`config.mk`:
```
export PLATFORM = asap7
export DESIGN_NAME = eth_link_failover
export DESIGN_NICKNAME = d
export VERILOG_FILES = /design/src/rtl/eth_link_failover.sv
export SDC_FILE = /design/constraint.sdc
export NUM_CORES = 1
export LEC_CHECK = 0
export ABC_AREA = 1
export BUFFER_PORTS_ARGS = -buffer_cell BUFx2_ASAP7_75t_R
export CAP_MARGIN = 30
export CORE_ASPECT_RATIO = 1.2
export CORE_MARGIN = 1
export CORE_UTILIZATION = 60
export CORNER = BC
export CTS_BUF_LIST = BUFx16f_ASAP7_75t_R
export CTS_CLUSTER_SIZE = 24
export DETAILED_ROUTE_END_ITERATION = 6
export PLACE_DENSITY_LB_ADDON = 0.25
export SYNTH_ARGS = -nofsm -noshare
export SYNTH_HDL_FRONTEND = slang
export SYNTH_SLANG_ARGS = --single-unit
```
`constraint.sdc`:
```
# times in ps, capacitances in fF
create_clock -name clk -period 190 [get_ports clk]
set_input_delay 38 -clock clk [delete_from_list [all_inputs] [get_ports clk]]
set_output_delay 38 -clock clk [all_outputs]
set_load 1 [all_outputs]
```
`src/rtl/eth_link_failover.sv`:
```
// eth_link_failover: picks one of N_PORTS PHY links for the RMII/MII data mux.
// Raw link pins are synchronised and debounced. A small FSM then chooses the
// port, with sticky or revertive failover, a post-switch guard time and a
// manual override. All outputs are registered.
module eth_link_failover #(
  parameter int N_PORTS         = 2,
  parameter int DEBOUNCE_CYCLES = 8,
  parameter int GUARD_CYCLES    = 16,
  parameter int REVERTIVE       = 0,
  parameter int DEFAULT_PORT    = 0,
  localparam int SEL_W          = $clog2(N_PORTS)
) (
  input  logic               clk,
  input  logic               rst,
  input  logic [N_PORTS-1:0] link_in,
  input  logic               force_en,
  input  logic [SEL_W-1:0]   force_sel,
  output logic [SEL_W-1:0]   sel,
  output logic               sel_valid,
  output logic               led,
  output logic               switch_pulse,
  output logic [N_PORTS-1:0] link_ok
);

  localparam int DW = $clog2(DEBOUNCE_CYCLES + 1);
  localparam int GW = $clog2(GUARD_CYCLES + 1);
  localparam logic [DW-1:0]    D_LAST  = DW'(DEBOUNCE_CYCLES - 1);
  localparam logic [GW-1:0]    G_LAST  = GW'(GUARD_CYCLES - 1);
  localparam logic [SEL_W:0]   N_LIM   = (SEL_W + 1)'(N_PORTS);
  localparam logic [SEL_W-1:0] DEF_SEL = SEL_W'(DEFAULT_PORT);

  // NO_LINK: nothing usable; ACTIVE: normal; GUARD: just switched, no reverting
  typedef enum logic [1:0] {NO_LINK, ACTIVE, GUARD} state_t;

  state_t             state;
  logic [N_PORTS-1:0] sync1;
  logic [N_PORTS-1:0] sync2;
  logic [DW-1:0]      db_cnt [N_PORTS];
  logic [GW-1:0]      guard_cnt;
  logic [SEL_W-1:0]   best;
  logic               sel_ok;
  logic               force_ok;
  logic               any_ok;
  logic               force_act;

  // Two-flop synchroniser for the asynchronous link pins
  always_ff @(posedge clk or posedge rst) begin
    if (rst) begin
      sync1 <= '0;
      sync2 <= '0;
    end else begin
      sync1 <= link_in;
      sync2 <= sync1;
    end
  end

  // Per-port debounce: the state flips only after DEBOUNCE_CYCLES disagreeing clocks in a row
  always_ff @(posedge clk or posedge rst) begin
    if (rst) begin
      link_ok <= '0;
      for (int i = 0; i < N_PORTS; i++) db_cnt[i] <= '0;
    end else begin
      for (int i = 0; i < N_PORTS; i++) begin
        if (sync2[i] == link_ok[i]) begin
          db_cnt[i] <= '0;
        end else if (db_cnt[i] == D_LAST) begin
          db_cnt[i]  <= '0;
          link_ok[i] <= ~link_ok[i];
        end else begin
          db_cnt[i] <= db_cnt[i] + 1'b1;
        end
      end
    end
  end

  // Lowest healthy port, plus link state of the current and the forced port
  always_comb begin
    best     = '0;
    sel_ok   = 1'b0;
    force_ok = 1'b0;
    for (int i = N_PORTS - 1; i >= 0; i--) begin
      if (link_ok[i]) best = SEL_W'(i);
      if (sel == SEL_W'(i)) sel_ok = link_ok[i];
      if (force_sel == SEL_W'(i)) force_ok = link_ok[i];
    end
  end

  assign any_ok    = |link_ok;
  // An out-of-range manual choice is ignored rather than selecting a phantom port
  assign force_act = force_en && ({1'b0, force_sel} < N_LIM);

  // Selection FSM with registered sel / sel_valid / led / switch_pulse
  always_ff @(posedge clk or posedge rst) begin
    if (rst) begin
      state        <= NO_LINK;
      sel          <= DEF_SEL;
      sel_valid    <= 1'b0;
      led          <= 1'b0;
      switch_pulse <= 1'b0;
      guard_cnt    <= '0;
    end else begin
      switch_pulse <= 1'b0;
      if (force_act) begin
        // Override wins; leaving it resumes from this sel without a guard
        sel          <= force_sel;
        switch_pulse <= (force_sel != sel);
        sel_valid    <= force_ok;
        led          <= force_ok;
        guard_cnt    <= '0;
        state        <= force_ok ? ACTIVE : NO_LINK;
      end else begin
        case (state)
          NO_LINK: begin
            if (any_ok) begin
              sel       <= best;
              sel_valid <= 1'b1;
              led       <= 1'b1;
              if (best != sel) begin
                switch_pulse <= 1'b1;
                guard_cnt    <= '0;
                state        <= GUARD;
              end else begin
                state <= ACTIVE;
              end
            end else begin
              sel_valid <= 1'b0;
              led       <= 1'b0;
            end
          end
          default: begin
            // ACTIVE and GUARD share the loss-of-link failover
            if (!sel_ok) begin
              if (any_ok) begin
                sel          <= best;
                switch_pulse <= 1'b1;
                sel_valid    <= 1'b1;
                led          <= 1'b1;
                guard_cnt    <= '0;
                state        <= GUARD;
              end else begin
                sel_valid <= 1'b0;
                led       <= 1'b0;
                state     <= NO_LINK;
              end
            end else if (state == ACTIVE) begin
              sel_valid <= 1'b1;
              led       <= 1'b1;
              if ((REVERTIVE != 0) && (best < sel)) begin
                sel          <= best;
                switch_pulse <= 1'b1;
                guard_cnt    <= '0;
                state        <= GUARD;
              end
            end else begin
              sel_valid <= 1'b1;
              led       <= 1'b1;
              if (guard_cnt == G_LAST) begin
                state <= ACTIVE;
              end else begin
                guard_cnt <= guard_cnt + 1'b1;
              end
            end
          end
        endcase
      end
    end
  end

endmodule

```
### Word level (Yosys, flattened, before mapping)

Index checks and enable logic that the tools add are counted.

| storage, ports and cells | value |
|---|---|
| register bits after elaboration | 24 |

| operators by class | value |
|---|---|
| reduce and logical (&&, ||, !) cells | 7 |
| add/sub/neg operators | 3 |
| mux-type cells | 38 |
| bitwise gates (word level) | 4 |
| equality and inequality tests | 14 |

Operators by type and width:

| kind | count |
|---|---|
| $mux 5 | 8 |
| $mux 1 | 18 |
| $mux 2 | 8 |
| $mux 4 | 4 |
| $add 4x1->4 const B | 2 |
| $eq 4x3->1 const B | 2 |
| $ne 4x3->1 const B | 2 |
| $ne 3x3->1 const B | 2 |
| $add 5x1->5 const B | 1 |
| $eq 5x4->1 const B | 1 |
| $reduce_and 5->1 | 1 |
| $ne 4x2->1 const B | 1 |
| $not 1->1 | 4 |
| $reduce_and 2->1 | 2 |
| $ne 3x2->1 const B | 1 |
| $reduce_and 3->1 | 1 |
| $reduce_bool 3->1 | 1 |
| $eq 1x1->1 | 2 |
| $eq 2x1->1 const B | 1 |
| $logic_not 2->1 | 1 |
| $ne 1x1->1 | 2 |
| $reduce_or 2->1 | 1 |

### Depth between registers and ports, before layout

Gate-level depths: netlist of the first run.

| logic depth | value |
|---|---|
| word-level depth | 7 |
| mapped depth | 9 |
| mapped depth without buffers | 8 |

### Worst setup path before layout of the first run

OpenSTA, ideal clock, no wires.

| path | value |
|---|---|
| path kind | flip-flop to flip-flop |
| from | register sel |
| to | register guard_cnt[1] |
| arrival time | 156.1 ps |
| data required time | 175.0 ps |
| setup time | 15.0 ps |
| stages on the path, launching flop included | 9 |
| path slack | 19.0 ps |
| buffers on the path | 1 |
| cell sequence | DFFASRHQNx1 -> BUFx12f -> INVx8 -> NOR2x2 -> OAI21x1 -> NOR2x2 -> NAND2x2 -> NAND3x1 -> NAND2x2 |

| between the ends | value |
|---|---|
| word-level cells in the longest chain between the ends | 4 |
| elaborated cells on any way between the ends | 10 |
| those cells by class | eq/ne: 4; mux: 4; reduce/logical: 2 |

RTL lines:

| what | line | RTL |
|---|---|---|
| start: declaration | 18 | `output logic [SEL_W-1:0] sel,` |
| start signal: assignment | 105 | `sel <= force_sel;` |
| start signal: assignment | 115 | `sel <= best;` |
| start signal: assignment | 134 | `sel <= best;` |
| branches (longest 4 deep; another with $reduce_and 5->1) | -- |  |
| end signal: assignment | 160 | `guard_cnt <= guard_cnt + 1'b1;` |
| end: declaration | 39 | `logic [GW-1:0] guard_cnt;` |

Several ways; the timed one is not identified.
A chain may end at the register's enable or synchronous reset.

### Worst setup path after layout of the first run

| path | value |
|---|---|
| from | register link_ok[0] |
| to | register guard_cnt[2] |

| between the ends | value |
|---|---|
| word-level cells in the longest chain between the ends | 4 |
| elaborated cells on any way between the ends | 13 |
| those cells by class | eq/ne: 5; mux: 5; reduce/logical: 3 |

RTL lines:

| what | line | RTL |
|---|---|---|
| start: declaration | 22 | `output logic [N_PORTS-1:0] link_ok` |
| start signal: indexed assignment | 68 | `link_ok[i] <= ~link_ok[i];` |
| $mux 1 (on tied branches) | 82, 83 |  |
| $ne 1x1->1 / $mux 5 (equally long branches) | 118, 132 |  |
| $ne 3x3->1 (no source line) / $mux 5 (equally long branches) | -- |  |
| $reduce_and 5->1 (no source line) / $mux 5 (equally long branches) | -- |  |

Several ways; a longest one is shown, not always the timed one.

==> impl_metrics.ini, run 1 <==
[logic_synthesis]
ys_seq_area_share_pct = 40.1
netlist_instances = 156
avgSynthCellArea_um2 = 0.145
yosys_warnings = 1
netlist_area_um2 = 22.7
synth_cell_type_count = 24
ys_seq_elements = 24

[die]
dieArea_um2 = 66.5
start_util_pct = 62.9
num_rows = 24
die_h_um = 8.73
io-pin-count = 12
core_area_um2 = 36.0
die_w_um = 7.61

[timing]
fin_crit_ps = 181
rsz0062_at_grt = false
final-setup-viol-count = 0
tns_ps = 0
relSlewSlack_pct = 76.0
clock_skew_ps = 1.28
clock.fmax_mhz = 5510
hold_ws_ps = 8.01
worst_slack_ps = 8.57
tightestPinTransition_ps = 76.9
period_share_pct = 95.5
slew_violations = 0
finalHoldViolations = 0

[cts]
cts_buffers = 3
htree_levels = 1
cts.sinks = 24
clock_latency_ps = 29
cts_hold_buf = 0
cts_tree = built
post_cts_resize_count = 0
clk_pin_slew_ps = 9
cts_max_path_buffers = 2
post-cts-setup-buffers = 0
cts-root-buf = BUFx16f

[finish]
insertedDiodeCount = 0
utilization_pct = 74.3
multi_input_area_um2 = 11.1
layout_common_cells = INVx1, DFFASRHQNx1, TIEHIx1, NAND2x1, NOR2x1
drive_gt1_share_pct = 27.9
ff_latch_area_um2 = 9.10
final_common_cell = INVx1
final_nets = 204
instances_no_fill = 245
area_delta_synth_final_pct = 18.1
fillCellCount = 178

[critical_path]
crit_type = flop to flop
crit_buf_inv = 3
worstSetupStartpointType = flop
cp-startpoint = link_ok[0]$_DFFE_PP0P_
worstPathCellList = BUFx6f -> INVx5 -> OAI21x1 -> AOI21x1 -> INVx1 -> NAND2x1 -> OAI21x1 -> NAND2x2
endpoint_kind = flop
cp_num_cells = 8
r2r_end = guard_cnt[2]$_DFFE_PP0P_
crit_fanout = 7
r2r-start = link_ok[0]$_DFFE_PP0P_
path_common_cell = OAI21x1
crit_end = guard_cnt[2]$_DFFE_PP0P_
slowest_delay_ps = 46
crit_arrival_ps = 196
critPathTopFamily = flip-flops
ff2ff_path_depth = 8
cp_slowest_cell = DFFASRHQNx1
rrSetupSlack_ps = 9
required_ps = 204

[drt]
post-route-drc-count = 0
antenna_left = 0
drtPass1Iterations = 3
drt_wl_total_um = 318
wl_m2_um = 105
m4_length_um = 24
num_vias = 1315
viasPerCell = 5.37
wl_m3_um = 180
drt_iter0_drc = 27
wl_per_cell_um = 1.30

[global_routing]
grt.total_usage_pct = 6.64
grt_pass1_wl_um = 576
grt_start_max_net_pins = 14
grt_overflow = 0
grt_pass1_vias = 1346

[place]
dp_cells = 241
port-buffer-count = 11
gp_congestion = 0.506
dp_hpwl_um = 266
dp_slack_ps = 11.1

[power_and_ir_drop]
p_int_uw = 476
peakVddDrop_uv = 16800
power_density_nw_per_um2 = 29200
p_switching_uw = 305
swShare_pct = 39.1
p_clk_share_pct = 27.9
p_comb_share_pct = 43.0
p_leak_nw = 13.8
p_seq_share_pct = 29.1

[flow_run]
drv_cap = 0

[worst_hold_path]
hold_class = input pin to flop

[outcome]
status = finished clean
per-stage QoR:
step                      area (µm²)  power (mW)
final                           26.8       0.781
after global routing            26.8       0.806
after CTS                       26.8       0.785
after detailed placement        25.7       0.567
after global placement          25.7       0.561
after floorplan                 23.7       0.535
how the worst min path moves through the flow:
stage | to | cells past startpoint | startpoint | slack (ps)
after floorplan | sync1[0]$_DFF_PP0_ | 0 | link_in[0] | 28
after global placement | sync2[0]$_DFF_PP0_ | 1 | sync1[0]$_DFF_PP0_ | 32
after detailed placement | sync2[1]$_DFF_PP0_ | 1 | sync1[1]$_DFF_PP0_ | 32
after CTS | sync1[1]$_DFF_PP0_ | 1 | link_in[1] | 7
after global routing | sync1[1]$_DFF_PP0_ | 1 | link_in[1] | 8
final | sync1[0]$_DFF_PP0_ | 1 | link_in[0] | 8
routing by layer:
metal | up-vias | part of all wire (%) | GRT usage, %
M1 | 530 | - | -
M2 | 723 | 33 | 13.4
M3 | 52 | 57 | 14.2
M4 | 10 | 7.5 | 2.35
M5 | 0 | 2.5 | 2.29
M6 | 0 | 0 | 0
M7 | - | 0 | 0
cells by family (layout without fill, tap and decap cells):
| family | Yosys count | after routing | synth area share, % |
|---|---|---|---|
| and+or+nand+nor | 68 | 68 | 32.9 |
| other | 1 | 24 | 0.193 |
| buffers and inverters | 34 | 52 | 10.9 |
| DFF | 24 | 24 | 40.1 |
| AOI/OAI and AO/OA | 21 | 21 | 10.2 |
| xor gates and xnor gates | 8 | 8 | 5.66 |
synthesized netlist by cell type:
library cell / count / area [µm²]
INVx4: 1 / 0.0875
BUFx2: 1 / 0.0729
BUFx16f: 1 / 0.321
TIEHIx1: 1 / 0.0437
NAND2x1: 17 / 1.49
OAI21x1: 11 / 1.28
BUFx6f: 2 / 0.292
INVx8: 1 / 0.146
NOR2x2: 5 / 0.729
XOR2x2: 5 / 0.802
AO21x1: 4 / 0.350
XNOR2x2: 3 / 0.481
NOR3x1: 2 / 0.321
OA21x2: 2 / 0.204
INVx5: 2 / 0.204
DFFASRHQNx1: 24 / 9.10
AND2x2: 7 / 0.612
NAND3x1: 10 / 1.60
BUFx12f: 1 / 0.262
AOI21x1: 4 / 0.467
INVx1: 25 / 1.09
NAND2x2: 6 / 0.875
AND3x1: 7 / 0.612
NOR2x1: 14 / 1.22
registers in the layout, indices dropped and copies added, names as in the netlist:
name / count
db_cnt: 8
guard_cnt: 5
led: 1
link_ok: 2
sel: 1
state: 2
switch_pulse: 1
sync1: 2
sync2: 2
cell type report:
type / instances / share of cell area, %
sequential: 24 / 34.0
multi-input combinational: 97 / 41.3
timing repair buffer: 19 / 6.05
tie: 24 / 3.92
tap: 48 / 5.23
clock buffer: 3 / 3.59
clock inverter: 1 / 0.218
inverter: 29 / 5.72
power groups by stage:
stage / logic (mW) / registers [mW] / clock network, mW
after floorplan: 0.303 / 0.232 / 0
after global placement: 0.332 / 0.228 / 0
after detailed placement: 0.337 / 0.230 / 0
after CTS: 0.338 / 0.228 / 0.219
after global routing: 0.352 / 0.230 / 0.224
final: 0.336 / 0.227 / 0.218
(Power assumes the default switching activity.)
==> run 2: changes to the inputs <==
--- a/config.mk
+++ b/config.mk
@@ -8,9 +8,11 @@
 export ABC_AREA = 1
 export BUFFER_PORTS_ARGS = -buffer_cell BUFx2_ASAP7_75t_R
 export CAP_MARGIN = 30
+export CELL_PAD_IN_SITES_DETAIL_PLACEMENT = 0
+export CELL_PAD_IN_SITES_GLOBAL_PLACEMENT = 1
 export CORE_ASPECT_RATIO = 1.2
 export CORE_MARGIN = 1
-export CORE_UTILIZATION = 60
+export CORE_UTILIZATION = 49
 export CORNER = BC
 export CTS_BUF_LIST = BUFx16f_ASAP7_75t_R
 export CTS_CLUSTER_SIZE = 24
==> impl_metrics.ini, run 2 (synthesis gave the netlist of run 1 again) <==
[finish]
largest_register_ffs = 8
final_common_cell = INVx1
ff_latch_area_um2 = 9.10
largest-register = db_cnt
drive_gt1_share_pct = 27.9
insertedDiodeCount = 0
reg.largest.list = db_cnt x8, guard_cnt x5
fillCellCount = 251
final_nets = 204
area_delta_synth_final_pct = 18.8
layout_common_cells = INVx1, DFFASRHQNx1, TIEHIx1, NAND2x1, NOR2x1
multi_input_area_um2 = 11.1
utilization_pct = 60.0

[place]
port-buffer-count = 11
dp_hpwl_um = 252
gp_congestion = 0.511

[cts]
cts.sinks = 24
clk_pin_slew_ps = 10
post-cts-setup-buffers = 0
htree_levels = 1
cts_hold_buf = 0
clock_latency_ps = 30
cts_tree = built
cts_buffers = 3
post_cts_resize_count = 0
cts-root-buf = BUFx16f
cts_max_path_buffers = 2

[critical_path]
crit_arrival_ps = 196
cp_slowest_cell = DFFASRHQNx1
crit_type = flop to flop
crit_end = guard_cnt[2]$_DFFE_PP0P_
endpoint_kind = flop
r2r-start = link_ok[0]$_DFFE_PP0P_
worstSetupStartpointType = flop
cp_num_cells = 8
path_common_cell = OAI21x1
crit_buf_inv = 3
r2r_end = guard_cnt[2]$_DFFE_PP0P_
critPathTopFamily = flip-flops
cp-startpoint = link_ok[0]$_DFFE_PP0P_
crit_fanout = 7
ff2ff_path_depth = 8
rrSetupSlack_ps = 9
worstPathCellList = BUFx6f -> INVx5 -> OAI21x1 -> AOI21x1 -> INVx1 -> NAND2x1 -> OAI21x1 -> NAND2x2
slowest_delay_ps = 46
required_ps = 205

[timing]
period_share_pct = 95.2
tns_ps = 0
clock.fmax_mhz = 5530
finalHoldViolations = 0
clock_skew_ps = 1.93
relSlewSlack_pct = 83.0
hold_ws_ps = 7.18
tightestPinTransition_ps = 54.3
slew_violations = 0
rsz0062_at_grt = false
final-setup-viol-count = 0
fin_crit_ps = 181

[die]
core_area_um2 = 44.9
dieArea_um2 = 77.6
die_h_um = 9.45
io-pin-count = 12
die_w_um = 8.21
start_util_pct = 50.5
num_rows = 27

[outcome]
status = finished clean

[drt]
post-route-drc-count = 0
drt_iter0_drc = 16
drt_wl_total_um = 309
antenna_left = 0
drtPass1Iterations = 2
viasPerCell = 5.10
wl_per_cell_um = 1.23
num_vias = 1279

[worst_hold_path]
hold_depth = 1
min_from = link_in[1]
hold_class = input pin to flop

[global_routing]
grt_pass1_wl_um = 538
grt.total_usage_pct = 5.55
grt_overflow = 0
grt_start_max_net_pins = 25
grt_pass1_vias = 1318

[power_and_ir_drop]
power_density_nw_per_um2 = 28900
peakVddDrop_uv = 5710
p_leak_nw = 13.8
p_total_uw = 779

[flow_run]
drv_cap = 0
[run 2: cell counts in the layout (fill, tap and decap cells not counted)]
Identical to the previous run, type by type.
[run 2: how the worst min path moves through the flow]
stage | to | slack (ps)
floorplan | sync1[0]$_DFF_PP0_ | 28
CTS | sync1[1]$_DFF_PP0_ | 7
finish | sync1[1]$_DFF_PP0_ | 7
global route | sync1[1]$_DFF_PP0_ | 6
detailed placement | sync2[1]$_DFF_PP0_ | 32
global placement | sync2[0]$_DFF_PP0_ | 32
[run 2: layout make-up]
type	count	area share (%)
Sequential cell	24	33.8
Multi-Input combinational cell	97	41.0
Tap cell	54	5.84
Inverter	29	5.68
Clock inverter	1	0.216
Clock buffer	3	3.57
Timing Repair Buffer	19	6.01
Tie cell	24	3.90
[run 2: report_power, final]
group	switching [mW]	internal [mW]
Clock	0.0719	0.146
Combinational	0.202	0.132
Sequential	0.0295	0.197
Total	0.303	0.476
[run 2: routing by layer]
metal | vias up | routed length (µm) | part of all wire [%] | global-route usage [%]
M7 | - | 0 | 0 | 0
M6 | 0 | 0 | 0 | 0
M5 | 0 | 12 | 3.9 | 2.75
M4 | 12 | 19 | 6.1 | 1.98
M3 | 45 | 173 | 56 | 12.5
M2 | 692 | 103 | 33 | 9.79
M1 | 530 | - | - | -
[run 2: metrics by stage]
stage / std cells / area (µm²) / setup WS, ps
4_1_cts: 251 / 26.9 / 10.4
3_5_place_dp: 247 / 25.9 / 12.6
5_1_grt: 251 / 26.9 / 3.64
3_3_place_gp: 247 / 25.9 / 14.5
6_report: 251 / 26.9 / 9.11
2_1_floorplan: 179 / 23.7 / 19.0
==> run 3: changes to the inputs <==
--- a/config.mk
+++ b/config.mk
@@ -18,6 +18,7 @@
 export CTS_CLUSTER_SIZE = 24
 export DETAILED_ROUTE_END_ITERATION = 6
 export PLACE_DENSITY_LB_ADDON = 0.25
+export RECOVER_POWER = 50
 export SYNTH_ARGS = -nofsm -noshare
 export SYNTH_HDL_FRONTEND = slang
 export SYNTH_SLANG_ARGS = --single-unit
==> impl_metrics.ini, run 3 (synthesis gave the netlist of run 1 again) <==
[critical_path]
ff2ff_path_depth = 8
required_ps = 205
worstSetupStartpointType = flop
crit_arrival_ps = 196
r2r_end = guard_cnt[2]$_DFFE_PP0P_
r2r-start = link_ok[0]$_DFFE_PP0P_
crit_type = flop to flop
rrSetupSlack_ps = 9
worstPathCellList = BUFx6f -> INVx5 -> OAI21x1 -> AOI21x1 -> INVx1 -> NAND2x1 -> OAI21x1 -> NAND2x2
crit_fanout = 7
cp_slowest_cell = DFFASRHQNx1
path_common_cell = OAI21x1
endpoint_kind = flop
crit_buf_inv = 3
slowest_delay_ps = 46
critPathTopFamily = flip-flops

[timing]
relSlewSlack_pct = 75.7
finalHoldViolations = 0
tns_ps = 0
hold_ws_ps = 7.18
slew_violations = 0
fin_crit_ps = 181
worst_slack_ps = 9.28
final-setup-viol-count = 0
period_share_pct = 95.1
clock.fmax_mhz = 5530
rsz0062_at_grt = false
clock_skew_ps = 1.93
tightestPinTransition_ps = 77.8

[drt]
wl_m2_um = 105
wl_m3_um = 174
post-route-drc-count = 0
wl_per_cell_um = 1.24
viasPerCell = 5.09
drt_wl_total_um = 310
drtPass1Iterations = 2
antenna_left = 0
m4_length_um = 17
drt_iter0_drc = 16
num_vias = 1278

[power_and_ir_drop]
peakVddDrop_uv = 5710
p_total_uw = 779
p_leak_nw = 13.7
power_density_nw_per_um2 = 28900

[finish]
final_common_cell = INVx1
area_delta_synth_final_pct = 18.8
insertedDiodeCount = 0
layout_common_cells = INVx1, DFFASRHQNx1, TIEHIx1, NAND2x1, NOR2x1
largest_register_ffs = 8
instances_no_fill = 251
drive_gt1_share_pct = 27.9
design_area_um2 = 26.9
reg.largest.list = db_cnt x8, guard_cnt x5
largest-register = db_cnt
utilization_pct = 60.0
final_nets = 204

[worst_hold_path]
hold_class = input pin to flop
hold_depth = 1
hold-path-endpoint = sync1[1]$_DFF_PP0_
min_from = link_in[1]

[place]
dp_cells = 247
dp_slack_ps = 12.6
place_area_um2 = 25.9
dp_hpwl_um = 252
port-buffer-count = 11
gp_congestion = 0.511

[global_routing]
grt_start_max_net_pins = 25
grt_overflow = 0
grt_pass1_vias = 1318
grt.total_usage_pct = 5.55
grt_pass1_wl_um = 538

[outcome]
status = finished clean

[die]
num_rows = 27
die_h_um = 9.45
io-pin-count = 12
dieArea_um2 = 77.6
die_w_um = 8.21
core_area_um2 = 44.9
start_util_pct = 50.5

[cts]
post_cts_resize_count = 0
cts_tree = built
cts_max_path_buffers = 2
post-cts-setup-buffers = 0
clock_latency_ps = 30
clk_pin_slew_ps = 10
cts.sinks = 24
htree_levels = 1
cts-root-buf = BUFx16f
cts_buffers = 3
cts_hold_buf = 0

[flow_run]
drv_cap = 0
[run 3: worst max path at each step]
stage                            from  slack [ps]  cells after the start                       end
3_5_place_dp   link_ok[0]$_DFFE_PP0P_          13                      8  guard_cnt[2]$_DFFE_PP0P_
4_1_cts        link_ok[0]$_DFFE_PP0P_          10                      8  guard_cnt[2]$_DFFE_PP0P_
6_report       link_ok[0]$_DFFE_PP0P_           9                      8  guard_cnt[2]$_DFFE_PP0P_
3_3_place_gp   link_ok[0]$_DFFE_PP0P_          14                      8  guard_cnt[1]$_DFFE_PP0P_
2_1_floorplan         sel$_DFFE_PP0P_          19                      8  guard_cnt[1]$_DFFE_PP0P_
5_1_grt        link_ok[0]$_DFFE_PP0P_           4                      8  guard_cnt[1]$_DFFE_PP0P_
[run 3: layer usage]
metal  global-route usage [%]  part of all wire [%]
M6                          0                     0
M5                       2.75                   3.9
M2                       9.79                    34
M4                       1.98                   5.5
M3                       12.5                    56
M7                          0                     0
[run 3: cell type report]
cell class	count	area (µm²)
clock inverter	1	0.0583
multi-input combinational	97	11.1
timing repair buffer	19	1.60
fill	251	17.9
sequential	24	9.10
clock buffer	3	0.962
tap	54	1.57
inverter	29	1.53
tie	24	1.05
[run 3: report_power, final]
part	internal (mW)	leakage, nW	switching, mW
sequential	0.197	2.58	0.0295
combinational	0.132	10.1	0.202
clock	0.146	1.01	0.0720
